`src/rtl/dram_stream_reader_pkg.sv`:
```
// dram_stream_reader_pkg
//   Shared definitions for the distributed-RAM stream reader and its writer
//   counterpart: FSM state encodings and the width helper for word counts.
//   No ports (package).
package dram_stream_reader_pkg;

  localparam logic [1:0] ST_IDLE = 2'd0;
  localparam logic [1:0] ST_RUN  = 2'd1;
  localparam logic [1:0] ST_LAST = 2'd2;

  // A word count must reach 2**aw (a full-array transfer), so it needs one
  // bit more than an address.
  function automatic int cnt_w(input int aw);
    return aw + 1;
  endfunction

endpackage

```
`src/rtl/dram_rd_oreg.sv`:
```
// dram_rd_oreg
//   Valid/ready output holding register for the stream reader. Owns the
//   stream outputs; word and last flag stay frozen while stalled.
// Ports
//   clk_i, rst_i   clock, synchronous active-high reset
//   load           capture data/last and present them (valid goes high)
//   data, last     word and final-word flag to capture
//   ready          consumer ready; drains the register when not reloading
//   m_valid_o      word valid
//   m_data_o       held word
//   m_last_o       held final-word flag
module dram_rd_oreg #(
  parameter int XLEN = 32
) (
  input  logic            clk_i,
  input  logic            rst_i,
  input  logic            load,
  input  logic [XLEN-1:0] data,
  input  logic            last,
  input  logic            ready,
  output logic            m_valid_o,
  output logic [XLEN-1:0] m_data_o,
  output logic            m_last_o
);

  always_ff @(posedge clk_i) begin
    if (rst_i) begin
      m_valid_o <= 1'b0;
      m_data_o  <= '0;
      m_last_o  <= 1'b0;
    end else if (load) begin
      m_valid_o <= 1'b1;
      m_data_o  <= data;
      m_last_o  <= last;
    end else if (m_valid_o && ready) begin
      // Drain without reload: data keeps its last value, only qualifiers drop.
      m_valid_o <= 1'b0;
      m_last_o  <= 1'b0;
    end
  end

endmodule

```
`src/rtl/dram_stream_reader.sv`:
```
// dram_stream_reader
//   Read-side sequencer for a distributed RAM with combinational read. A start
//   command walks len_i consecutive addresses from base_addr_i and streams each
//   registered word out on a valid/ready interface, flagging the final word.
//   Build option: DRAM_RD_WRAP_EN -- addresses wrap modulo ENTRY_NUM and any
//   in-array base is accepted; without it a command running past the end of
//   the array is rejected with err_o.
// Ports
//   clk_i, rst_i      clock, synchronous active-high reset
//   start_i           command strobe (only honoured when idle)
//   base_addr_i       first address of the command
//   len_i             word count, 0..ENTRY_NUM
//   busy_o            command in flight
//   done_o            one-cycle pulse: command complete
//   err_o             one-cycle pulse: command rejected
//   ram_addr_o        RAM read address
//   ram_data_i        RAM read data, valid in the same cycle
//   m_valid_o/m_ready_i/m_data_o/m_last_o   output word stream
module dram_stream_reader
  import dram_stream_reader_pkg::*;
#(
  parameter int ENTRY_NUM = 32,
  parameter int XLEN      = 32,
  parameter int AWDTH     = $clog2(ENTRY_NUM)
) (
  input  logic                    clk_i,
  input  logic                    rst_i,
  input  logic                    start_i,
  input  logic [AWDTH-1:0]        base_addr_i,
  input  logic [cnt_w(AWDTH)-1:0] len_i,
  output logic                    busy_o,
  output logic                    done_o,
  output logic                    err_o,
  output logic [AWDTH-1:0]        ram_addr_o,
  input  logic [XLEN-1:0]         ram_data_i,
  output logic                    m_valid_o,
  input  logic                    m_ready_i,
  output logic [XLEN-1:0]         m_data_o,
  output logic                    m_last_o
);

  localparam int CW = cnt_w(AWDTH);

  logic [1:0]       state_q;
  logic [AWDTH-1:0] addr_q;
  logic [AWDTH-1:0] addr_nxt;
  logic [CW-1:0]    rem_q;
  logic             done_q;
  logic             err_q;
  logic             load;
  logic             last_word;
  logic             bad_len;
  logic             bad_range;

  assign busy_o     = (state_q == ST_RUN) || (state_q == ST_LAST);
  assign done_o     = done_q;
  assign err_o      = err_q;
  assign ram_addr_o = addr_q;

  // Fetch whenever the output register is empty or being drained this edge.
  assign load      = (state_q == ST_RUN) && (!m_valid_o || m_ready_i);
  assign last_word = (rem_q == CW'(1));
  assign bad_len   = (len_i > CW'(ENTRY_NUM));

`ifdef DRAM_RD_WRAP_EN
  localparam bit POW2 = (ENTRY_NUM == (1 << AWDTH));

  // Only a non-power-of-two array can see an address past its end.
  assign bad_range = (CW'(base_addr_i) >= CW'(ENTRY_NUM));

  always_comb begin
    addr_nxt = addr_q + AWDTH'(1);
    if (!POW2 && (addr_q == AWDTH'(ENTRY_NUM - 1)))
      addr_nxt = '0;
  end
`else
  localparam int SW = CW + 1;

  logic [SW-1:0] span;

  // One extra bit so base+len cannot overflow before the compare.
  assign span      = SW'(base_addr_i) + SW'(len_i);
  assign bad_range = (span > SW'(ENTRY_NUM));
  assign addr_nxt  = addr_q + AWDTH'(1);
`endif

  always_ff @(posedge clk_i) begin
    if (rst_i) begin
      state_q <= ST_IDLE;
      addr_q  <= '0;
      rem_q   <= '0;
      done_q  <= 1'b0;
      err_q   <= 1'b0;
    end else begin
      done_q <= 1'b0;
      err_q  <= 1'b0;
      case (state_q)
        ST_IDLE: begin
          if (start_i) begin
            if (bad_len || bad_range) begin
              err_q <= 1'b1;
            end else if (len_i == '0) begin
              // Empty command completes without any stream beat.
              done_q <= 1'b1;
            end else begin
              state_q <= ST_RUN;
              addr_q  <= base_addr_i;
              rem_q   <= len_i;
            end
          end
        end
        ST_RUN: begin
          if (load) begin
            addr_q <= addr_nxt;
            rem_q  <= rem_q - CW'(1);
            if (last_word) state_q <= ST_LAST;
          end
        end
        ST_LAST: begin
          // Final word already fetched; wait for the consumer to take it.
          if (m_valid_o && m_ready_i) begin
            done_q  <= 1'b1;
            state_q <= ST_IDLE;
          end
        end
        default: state_q <= ST_IDLE;
      endcase
    end
  end

  dram_rd_oreg #(
    .XLEN (XLEN)
  ) u_oreg (
    .clk_i     (clk_i),
    .rst_i     (rst_i),
    .load      (load),
    .data      (ram_data_i),
    .last      (last_word),
    .ready     (m_ready_i),
    .m_valid_o (m_valid_o),
    .m_data_o  (m_data_o),
    .m_last_o  (m_last_o)
  );

endmodule

```
`config.mk`:
```
export PLATFORM = ihp-sg13g2
export DESIGN_NAME = dram_stream_reader
export DESIGN_NICKNAME = d
export VERILOG_FILES = /design/src/rtl/dram_stream_reader_pkg.sv /design/src/rtl/dram_rd_oreg.sv /design/src/rtl/dram_stream_reader.sv
export SDC_FILE = /design/constraint.sdc
export NUM_CORES = 1
export LEC_CHECK = 0
export ABC_AREA = 1
export CAP_MARGIN = 20
export CORE_MARGIN = 20
export CORE_UTILIZATION = 60
export CTS_CLUSTER_DIAMETER = 100
export DETAILED_ROUTE_END_ITERATION = 12
export DONT_BUFFER_PORTS = 1
export GPL_TIMING_DRIVEN = 0
export PLACE_DENSITY = 0.79
export SYNTH_ARGS = -nofsm -noshare
export SYNTH_HDL_FRONTEND = slang
export SYNTH_SLANG_ARGS = --single-unit
```
`constraint.sdc`:
```
create_clock -name clk_i -period 1.7 [get_ports clk_i]
set_input_delay 0.34 -clock clk_i [delete_from_list [all_inputs] [get_ports clk_i]]
set_output_delay 0.34 -clock clk_i [all_outputs]
set_load 0.01 [all_outputs]
```
; After elaboration in Yosys (flattened, before gate mapping)
; Cells that the tools add are included.
[word_totals]
reg_bits = 49
inputBits = 47
[op_classes]
add_sub_neg = 3
order_cmp = 2
eq_ne = 9
n_mux = 26
bitwise_logic = 2
n_reduce_logical = 13
[ops]
columns = op, count
row1 = $mux W6, 4
row2 = $mux W5, 4
row3 = $mux W2, 6
row4 = $pmux W6 S2, 1
row5 = $pmux W5 S2, 1
row6 = $mux W1, 8
row7 = $ne A2 B2 Y1 const B, 4
row8 = $add A5 B6 Y7, 1
row9 = $gt A7 B6 Y1 const B, 1
row10 = $eq A6 B1 Y1 const B, 1
row11 = $gt A6 B6 Y1 const B, 1
row12 = $logic_not A6 Y1, 1
row13 = $pmux W2 S3, 1
row14 = $reduce_and A6 Y1, 1
row15 = $sub A6 B1 Y6 const B, 1
row16 = $add A5 B1 Y5 const B, 1
row17 = $reduce_and A5 Y1, 1
row18 = $ne A2 B1 Y1 const B, 2
row19 = $reduce_bool A2 Y1, 2
row20 = $logic_or A1 B1 Y1, 3
row21 = $reduce_or A3 Y1, 1
row22 = $eq A2 B1 Y1 const B, 1
row23 = $eq A2 B2 Y1 const B, 1
row24 = $logic_and A1 B1 Y1, 2
row25 = 4 further kinds, 5

; Logic depth before layout (Yosys ltp)
; Gate-level depths: netlist (run 1).
[depth]
ltp_word = 6
depth_mapped = 16

; Cells and area by module
; From an unflattened synthesis (run 1), not the netlist that was laid out.
[unflattened]
cells_unflattened = 334
area_unflattened_um2 = 5445.0
[modules_own_cells]
columns = mod, n_inst, cells_per_inst, area_per_inst_um2
row1 = dram_rd_oreg, 1, 151, 3236.9
row2 = dram_stream_reader, 1, 183, 2208.1

; Least setup slack after synthesis (run 1)
; OpenSTA, ideal clock, no wires.
[synth_timing]
kind = input to register
start = input base_addr_i[0]
end = register rem_q[0]
setup_ps = 119
arrival_ps = 1272
t_required_ps = 1581
setup_slack_ps = 309
path_stages = 16
path_buffers = 0
cell_sequence = nand2_2 o21ai_1 nand2_2 nand2_2 nand2_2 nand2_2 nand2_2 nand2_2 nand2_2 nand2_2 nand3_1 nand2_2 nand2_2 inv_4 nor2_1 nor2_2
[synth_between]
elab_chain_len = 5
[synth_lines]
columns = element, line_no
row1 = start: declaration, dram_stream_reader.sv:29  ; input logic [AWDTH-1:0] base_addr_i,
row2 = $add A5 B6 Y7, dram_stream_reader.sv:82  ; assign span = SW'(base_addr_i) + SW'(len_i);
row3 = $gt A7 B6 Y1, dram_stream_reader.sv:83  ; assign bad_range = (span > SW'(ENTRY_NUM));
row4 = $logic_or A1 B1 Y1, dram_stream_reader.sv:100  ; if (bad_len || bad_range) begin
row5 = $ne A2 B2 Y1 (no line), n/a
row6 = $reduce_and A5 Y1 (no line), n/a
row7 = end signal: assignment, dram_stream_reader.sv:108  ; rem_q <= len_i;
row8 = end signal: assignment, dram_stream_reader.sv:115  ; rem_q <= rem_q - CW'(1);
row9 = end: declaration, dram_stream_reader.sv:47  ; logic [CW-1:0] rem_q;
; Every way passes these cells.
; A chain may end at the register's enable or synchronous reset.

; Worst setup path after layout (run 1)
[layout_timing]
start = input base_addr_i[0]
end = register addr_q[4] (netlist: ram_addr_o[4])
[layout_between]
elab_chain_len = 5
[layout_lines]
columns = element, line_no
row1 = $add A5 B6 Y7, dram_stream_reader.sv:82
row2 = $gt A7 B6 Y1, dram_stream_reader.sv:83
row3 = $logic_or A1 B1 Y1, dram_stream_reader.sv:100
row4 = $ne A2 B2 Y1 (no line), n/a
row5 = $reduce_and A5 Y1 (no line), n/a
row6 = end signal: assignment, dram_stream_reader.sv:107  ; addr_q <= base_addr_i;
row7 = end signal: assignment, dram_stream_reader.sv:114  ; addr_q <= addr_nxt;
row8 = end: declaration, dram_stream_reader.sv:45  ; logic [AWDTH-1:0] addr_q;
; Every way passes these cells.

==> metrics.yaml, run 1 <==
floorplanning:
  ios: 89
  die_h_um: 129
  core_area_mm2: 0.00734
  die_w_um: 129
  initial_core_util: 0.643
  num_rows: 22
  nWellTaps: 0
  dieArea_mm2: 0.0166
cts:
  clk_path_buf_depth: 2
  ctsHtreeMaxLevel: 3
  numCtsBuffers: 9
  ctsHoldBuffers: 0
  cts_num_sinks: 49
  cts_tree: "built"
  clock_latency_ns: 0.23
  post-cts-setup-buffer-count: 0
  cts_root_buf: "buf_4"
  cts.repair.resized: 0
  clkSlewWorstSetupHoldPaths_ns: 0.05
sta:
  period_share: 0.875
  max_freq_ghz: 0.672
  worst_slew_pin_slew_ns: 0.195
  layout_setup_ws_ns: 0.213
  finalSetupTns_ns: 0
  finalHoldViolCount: 0
  slew_violations: 0
  rsz0062_at_grt: "false"
  holdWs_ns: 0.157
  post-route-min-period_ns: 1.49
  drv_fanout: 0
  setup_violations: 0
  slew_headroom: 0.922
  clock_skew_ns: 0.00298
hold_path:
  hold_path_class: "input port to flip-flop"
  worstHoldPathCells: 1
  min_to: "u_oreg.m_valid_o$_SDFFE_PP0P_"
  hold_start: "rst_i"
setup_path:
  crit_buf_inv: 2
  rr_startpoint: "state_q[0]$_SDFFE_PP0P_"
  end_kind: "flip-flop"
  reg2regPathDepth: 10
  critPathMaxFanout: 8
  crit_top_cell: "nand2_2"
  cp.required_ns: 1.82
  path_cells: "nand2_2, o21ai_1, nand2_2, nand2_2, nand2_2, nand2_2, nand2_2, nand2_2, nand2_2, nand2_2, nand3_1, nand2_2, buf_8, buf_1, nand3_1, nand2_1, nor2_2"
  r2r-end: "u_oreg.m_data_o[19]$_SDFFE_PP0P_"
  reg2reg_slack_ns: 0.23
  crit_type: "input port to flip-flop"
  max_stage_delay_ns: 0.17
  worstPathArrival_ns: 1.61
  start_kind: "input port"
  cp_slowest_cell: "buf_1"
  path_delay_family: "simple AND/OR/NAND/NOR gates"
logic_synthesis:
  synth_area_mm2: 0.00472
  ys_warn_count: 1
  syn_inst: 330
  synth-compound-area-share: 0.169
  ys_ff_latch: 49
  yosysUniqueCellTypes: 24
  avgSynthCellArea_um2: 14.3
  synth_comb_area_leader: "simple AND/OR/NAND/NOR gates"
  synth_simple_gate_area_frac: 0.203
  yosysSeqAreaShare: 0.508
  synth_xor_area_frac: 0.0154
  synthMuxAreaShare: 0
run_status:
  status: "completed"
route:
  first_pass_iters: 4
  wl_per_cell_um: 22.9
  wl_um: 9370
  antenna_left: 0
  vias: 2174
  vias_per_cell: 5.32
  drc: 0
  drtIter0Drc: 101
power:
  intPower_mw: 2.00
  p_leak_nw: 148
  p_per_area_mw_per_mm2: 468
  p_clk_frac: 0.184
  p_sw_frac: 0.202
  irDropWorstVdd_mv: 6.80
  power.total_mw: 2.50
  p_switching_mw: 0.506
  comb_power_share: 0.117
  pwr-share-seq: 0.698
run:
  cap_violations: 0
global_routing:
  grt_pass1_wl_um: 14200
  grt_antenna_before_repair: 0
  track_usage: 0.0789
  grt_max_degree: 9
  overflow: 0
  grt_pass1_vias: 2254
layout:
  layout_commonest_cell: "inv_1"
  stdcell_count: 409
  area_delta_synth_final_pct: 13.3
  drive_gt1_frac: 0.0856
  diodes: 0
  layout_common_cells: "inv_1 (66), dfrbpq_1 (49), tiehi (49)"
  nNetsFinal: 451
placement:
  port_buffers: 0
  place.gp.congestion: 0.533
  dp_slack_ns: -0.0296
  placedCellCount: 393
  hpwlAfterDp_um: 7860
## Yosys cell counts, drive strengths merged
| library cell | instances | area share |
|---|---|---|
| a21oi | 47 | 0.090 |
| a22oi | 1 | 0.0023 |
| and2 | 2 | 0.0038 |
| and3 | 1 | 0.0027 |
| buf | 15 | 0.032 |
| dfrbpq | 49 | 0.51 |
| inv | 60 | 0.070 |
| nand2 | 43 | 0.075 |
| nand2b | 2 | 0.0038 |
| nand3 | 22 | 0.042 |
| nor2 | 32 | 0.056 |
| nor2b | 4 | 0.0077 |
| nor3 | 5 | 0.0096 |
| nor4 | 1 | 0.0023 |
| o21ai | 40 | 0.077 |
| tiehi | 1 | 0.0015 |
| xnor2 | 4 | 0.012 |
| xor2 | 1 | 0.0031 |
## layout make-up
type,count,area [um2]
plain buffers,15,151
flip-flops and latches,49,2400
repair buffers,15,109
clock inverters,7,38.1
multi-input cells,205,1830
inverters,60,332
fillers,353,1990
clock buffers,9,131
tie cells,49,356
## metal layers
metal / vias to the layer above / global-route usage / routed length [um]
Metal1: 1193 / - / -
Metal2: 946 / 0.195 / 4880
Metal3: 35 / 0.127 / 4230
Metal4: 0 / 0.00144 / 262
Metal5: - / 0 / 0
## how the worst max path moves through the flow
stage                     depth (start not counted)                    start                                to
final                                            17           base_addr_i[0]        ram_addr_o[4]$_SDFFE_PP0P_
after global routing                             10  state_q[0]$_SDFFE_PP0P_  u_oreg.m_data_o[20]$_SDFFE_PP0P_
after CTS                                        10  state_q[0]$_SDFFE_PP0P_  u_oreg.m_data_o[19]$_SDFFE_PP0P_
after detailed placement                         17           base_addr_i[0]             rem_q[1]$_SDFFE_PP0P_
after global placement                           13           base_addr_i[0]             rem_q[0]$_SDFFE_PP0P_
after floorplan                                  16           base_addr_i[0]             rem_q[0]$_SDFFE_PP0P_
## worst reg2reg max path: stages (launching register included)
cell,delay (ns)
dfrbpq_1,0.19
inv_1,0.05
nor2_2,0.13
inv_1,0.10
nor2_1,0.09
buf_1,0.11
buf_1,0.16
buf_1,0.13
buf_1,0.19
o21ai_1,0.11
a21oi_1,0.08
## power by group through the flow
stage                     sequential, mW  clock, mW  combinational (mW)
after floorplan                     1.75          0               0.227
after global placement              1.77          0               0.263
after detailed placement            1.77          0               0.289
after CTS                           1.75      0.472               0.290
after global routing                1.76      0.517               0.331
final                               1.75      0.462               0.293
## cell families after synthesis
family	count (synthesis)
AOI/OAI and AO/OA	88
xor gates and xnor gates	5
buffers and inverters	75
DFF	49
other	1
and+or+nand+nor	112
## sequential cells by signal (all words and copies together), names as in the netlist
signal / cells
u_oreg.m_data_o: 32
rem_q: 6
ram_addr_o: 5
state_q: 2
done_o: 1
err_o: 1
u_oreg.m_last_o: 1
u_oreg.m_valid_o: 1
## metrics by stage
step | util | cell area [um2]
after detailed placement | 0.705 | 5180
after floorplan | - | 5070
final | 0.729 | 5350
after global routing | 0.729 | 5350
after global placement | 0.690 | 5070
after CTS | 0.728 | 5350
Note: power is estimated with default switching activity, not from simulation.
==> inputs of run 2 (changes only) <==
ABC_AREA = 0   (was 1)
GPL_TIMING_DRIVEN = unset   (was 0)
==> run 2 against run 1 <==
Net effect: flip-flop and latch count is the same; sequential power shrank 2%; first-iteration DRC count grew 37%; count of clock-buffer cells in the layout is the same; non-clock buffer count shrank 2; global-route usage grew 0.33 points; cell area grew 3.3%; sequential share of layout area shrank 1.4 points; via count grew 12%; clock skew grew 0.0059 ns; synthesized cell count grew 3.0%; largest power group unchanged.
==> metrics.yaml, run 2 <==
run_status:
  status: "completed"
global_routing:
  grt_pass1_vias: 2430  # +7.8%
  track_usage: 0.0821  # +0.00327
  grt_pass1_wl_um: 16000  # +12%
  grt_antenna_before_repair: 0  # unchanged
  overflow: 0  # unchanged
  grt_max_degree: 59  # +50
layout:
  layout_commonest_cell: "nand2_1"
  drive_gt1_frac: 0.0386  # -0.0469
  nNetsFinal: 456  # +1.1%
  top_register: "u_oreg.m_data_o"
  layout_common_cells: "nand2_1 (79), a21oi_1 (55), dfrbpq_1 (49), tiehi (49), o21ai_1 (29)"
  stdcell_area_mm2: 0.00553  # +3.3%
  stdcell_count: 414  # +1.2%
  largest_reg_flops: 32  # unchanged
  diodes: 0  # unchanged
  area_delta_synth_final_pct: 11.3
  fill_cells: 405  # +15%
cts:
  cts.repair.resized: 0  # unchanged
  clock_latency_ns: 0.23  # about the same
  numCtsBuffers: 9  # unchanged
  clk_path_buf_depth: 2  # unchanged
  ctsHoldBuffers: 0  # unchanged
  post-cts-setup-buffer-count: 0  # unchanged
  cts_tree: "built"
  ctsHtreeMaxLevel: 3  # unchanged
  cts_root_buf: "buf_4"
  cts_num_sinks: 49  # unchanged
  clkSlewWorstSetupHoldPaths_ns: 0.05  # about the same
route:
  first_pass_iters: 4  # unchanged
  vias_per_cell: 5.88  # +11%
  vias: 2436  # +12%
  antenna_left: 0  # unchanged
  drtIter0Drc: 138  # +37%
  wl_per_cell_um: 24.5  # +6.8%
  wl_um: 10100  # +8.2%
  drc: 0  # unchanged
logic_synthesis:
  synth_comb_area_leader: "simple AND/OR/NAND/NOR gates"
  yosys.area.top_type: "dfrbpq_1"
  synth_xor_area_frac: 0.00585  # -0.00953
  synthMuxAreaShare: 0  # unchanged
  synth-compound-area-share: 0.209  # +0.0394
  yosysSeqAreaShare: 0.483  # -0.0250
  synthTopCellsByCount: "nand2_1 (79), a21oi_1 (55), dfrbpq_1 (49)"
  yosysMostFrequentCell: "nand2_1"
  ys_warn_count: 1  # unchanged
  synth_top_area_share: 0.483  # -0.0250
  synth_ff_type: "dfrbpq_1"
  ys_top_cells_by_area: "dfrbpq_1 (48%), nand2_1 (12%), a21oi_1 (10%)"
  avgSynthCellArea_um2: 14.6  # +2.1%
  ys_ff_latch: 49  # unchanged
  syn_inst: 340  # +3.0%
  synth_area_mm2: 0.00497  # +5.2%
  synth_simple_gate_area_frac: 0.260  # +0.0569
  yosysUniqueCellTypes: 28  # +17%
floorplanning:
  nWellTaps: 0  # unchanged
  dieArea_mm2: 0.0172  # +3.6%
  num_rows: 23  # +4.5%
  initial_core_util: 0.630  # -0.0132
  die_h_um: 131  # +1.8%
  ios: 89  # unchanged
  die_w_um: 131  # +1.8%
  core_area_mm2: 0.00789  # +7.4%
hold_path:
  hold_start: "rst_i"
  min_to: "state_q[1]$_SDFFE_PP0P_"
  hold_path_class: "input port to flip-flop"
  worstHoldPathCells: 1  # unchanged
setup_path:
  cp_slowest_cell: "a221oi_1"
  rr_startpoint: "state_q[1]$_SDFFE_PP0P_"
  start_kind: "input port"
  max_stage_delay_ns: 0.24  # +0.07 ns
  crit_type: "input port to flip-flop"
  critPathMaxFanout: 8  # unchanged
  r2r-end: "ram_addr_o[4]$_SDFFE_PP0P_"
  crit_top_cell: "o21ai_1"
  end_kind: "flip-flop"
  path_cells: "a21o_1, a221oi_1, o21ai_1, a221oi_1, o21ai_1, a21oi_1, buf_1, o21ai_1, o21ai_1"
  reg2reg_slack_ns: 0.31  # +0.08 ns
  reg2regPathDepth: 9  # -1
  cp.required_ns: 1.79  # -0.03 ns
  worstPathArrival_ns: 1.66  # +0.05 ns
placement:
  place.gp.congestion: 0.540  # +1.4%
  hpwlAfterDp_um: 7940  # +1.0%
  port_buffers: 0  # unchanged
  placedCellCount: 398  # +1.3%
  dp_slack_ns: -0.0768  # -0.0472 ns
  place_area_mm2: 0.00536  # +3.5%
sta:
  worst_slew_pin_slew_ns: 0.271  # +0.0757 ns
  slew_headroom: 0.892  # -0.0302
  holdWs_ns: 0.167  # +0.0100 ns
  clock_skew_ns: 0.00886  # +0.00588 ns
  setup_violations: 0  # unchanged
  post-route-min-period_ns: 1.57  # +0.0872 ns
  max_freq_ghz: 0.635  # -5.5%
  rsz0062_at_grt: "false"
  drv_fanout: 0  # unchanged
  slew_violations: 0  # unchanged
  period_share: 0.926  # +0.0513
  finalHoldViolCount: 0  # unchanged
  finalSetupTns_ns: 0  # unchanged
  layout_setup_ws_ns: 0.126  # -0.0872 ns
power:
  p_leak_nw: 164  # +11%
  irDropWorstVdd_mv: 2.91  # -57%
  p_per_area_mw_per_mm2: 443  # -5.4%
run:
  cap_violations: 0  # unchanged
-- run 2: changes by cell type after synthesis, sizes merged, moves of 4 or more --
| cell | change |
|---|---|
| nand3b | +4 |
| nand3 | -19 |
| nor2 | -9 |
| inv | -53 |
| nand2 | +36 |
| and3 | +4 |
| a22oi | +9 |
| a21o | +5 |
| nor3 | +5 |
| nand2b | +19 |
| o21ai | -11 |
| a21oi | +9 |
| a221oi | +6 |
-- run 2: area by class of cell --
type / count / area (um2) / area share
clock inverter: 7 / 38.1 / 0.00689
timing repair buffer: 28 / 207 / 0.0374
sequential: 49 / 2400 / 0.434
inverter: 7 / 38.1 / 0.00689
tie: 49 / 356 / 0.0643
multi-input combinational: 265 / 2360 / 0.426
clock buffer: 9 / 131 / 0.0236
-- run 2: worst max-delay path by stage --
stage,from,end,slack (ns),cells after the start
finish,base_addr_i[0],ram_addr_o[3]$_SDFFE_PP0P_,0.13,9
global route,base_addr_i[0],ram_addr_o[0]$_SDFFE_PP0P_,0.02,8
CTS,base_addr_i[0],ram_addr_o[3]$_SDFFE_PP0P_,0.16,9
detailed placement,base_addr_i[0],ram_addr_o[3]$_SDFFE_PP0P_,-0.08,9
global placement,base_addr_i[0],ram_addr_o[0]$_SDFFE_PP0P_,-0.007,8
floorplan,base_addr_i[0],rem_q[0]$_SDFFE_PP0P_,0.02,9
-- run 2: critical path: cells and delay by family --
kind,cells,cell delay [ns]
AO/OA/AOI/OAI,8,1.14
buffers and inverters,1,0.18
-- run 2: cells by family after synthesis --
group / Yosys count
AND/OR/NAND/NOR: 157
AO/OA/AOI/OAI: 106
flip-flops: 49
buffers and inverters: 25
XOR/XNOR: 2
other: 1
-- run 2: metrics by stage --
stage / power [mW] / utilization
after floorplan: 1.94 / -
after global placement: 1.99 / 0.679
after detailed placement: 2.00 / 0.679
after CTS: 2.46 / 0.701
after global routing: 2.54 / 0.701
final: 2.45 / 0.701
-- run 2: power by group --
group | switching [mW] | total, mW | internal [mW]
Sequential | 0.0531 | 1.71 | 1.66
Combinational | 0.167 | 0.274 | 0.107
Clock | 0.256 | 0.464 | 0.208
Total | 0.476 | 2.45 | 1.97
-- run 2: metal layers --
metal   track usage  part of all wire  wire length (um)
Metal2        0.217              0.53              5360
Metal3        0.124              0.44              4460
Metal4            0             0.032               320
Metal5            0                 0                 0
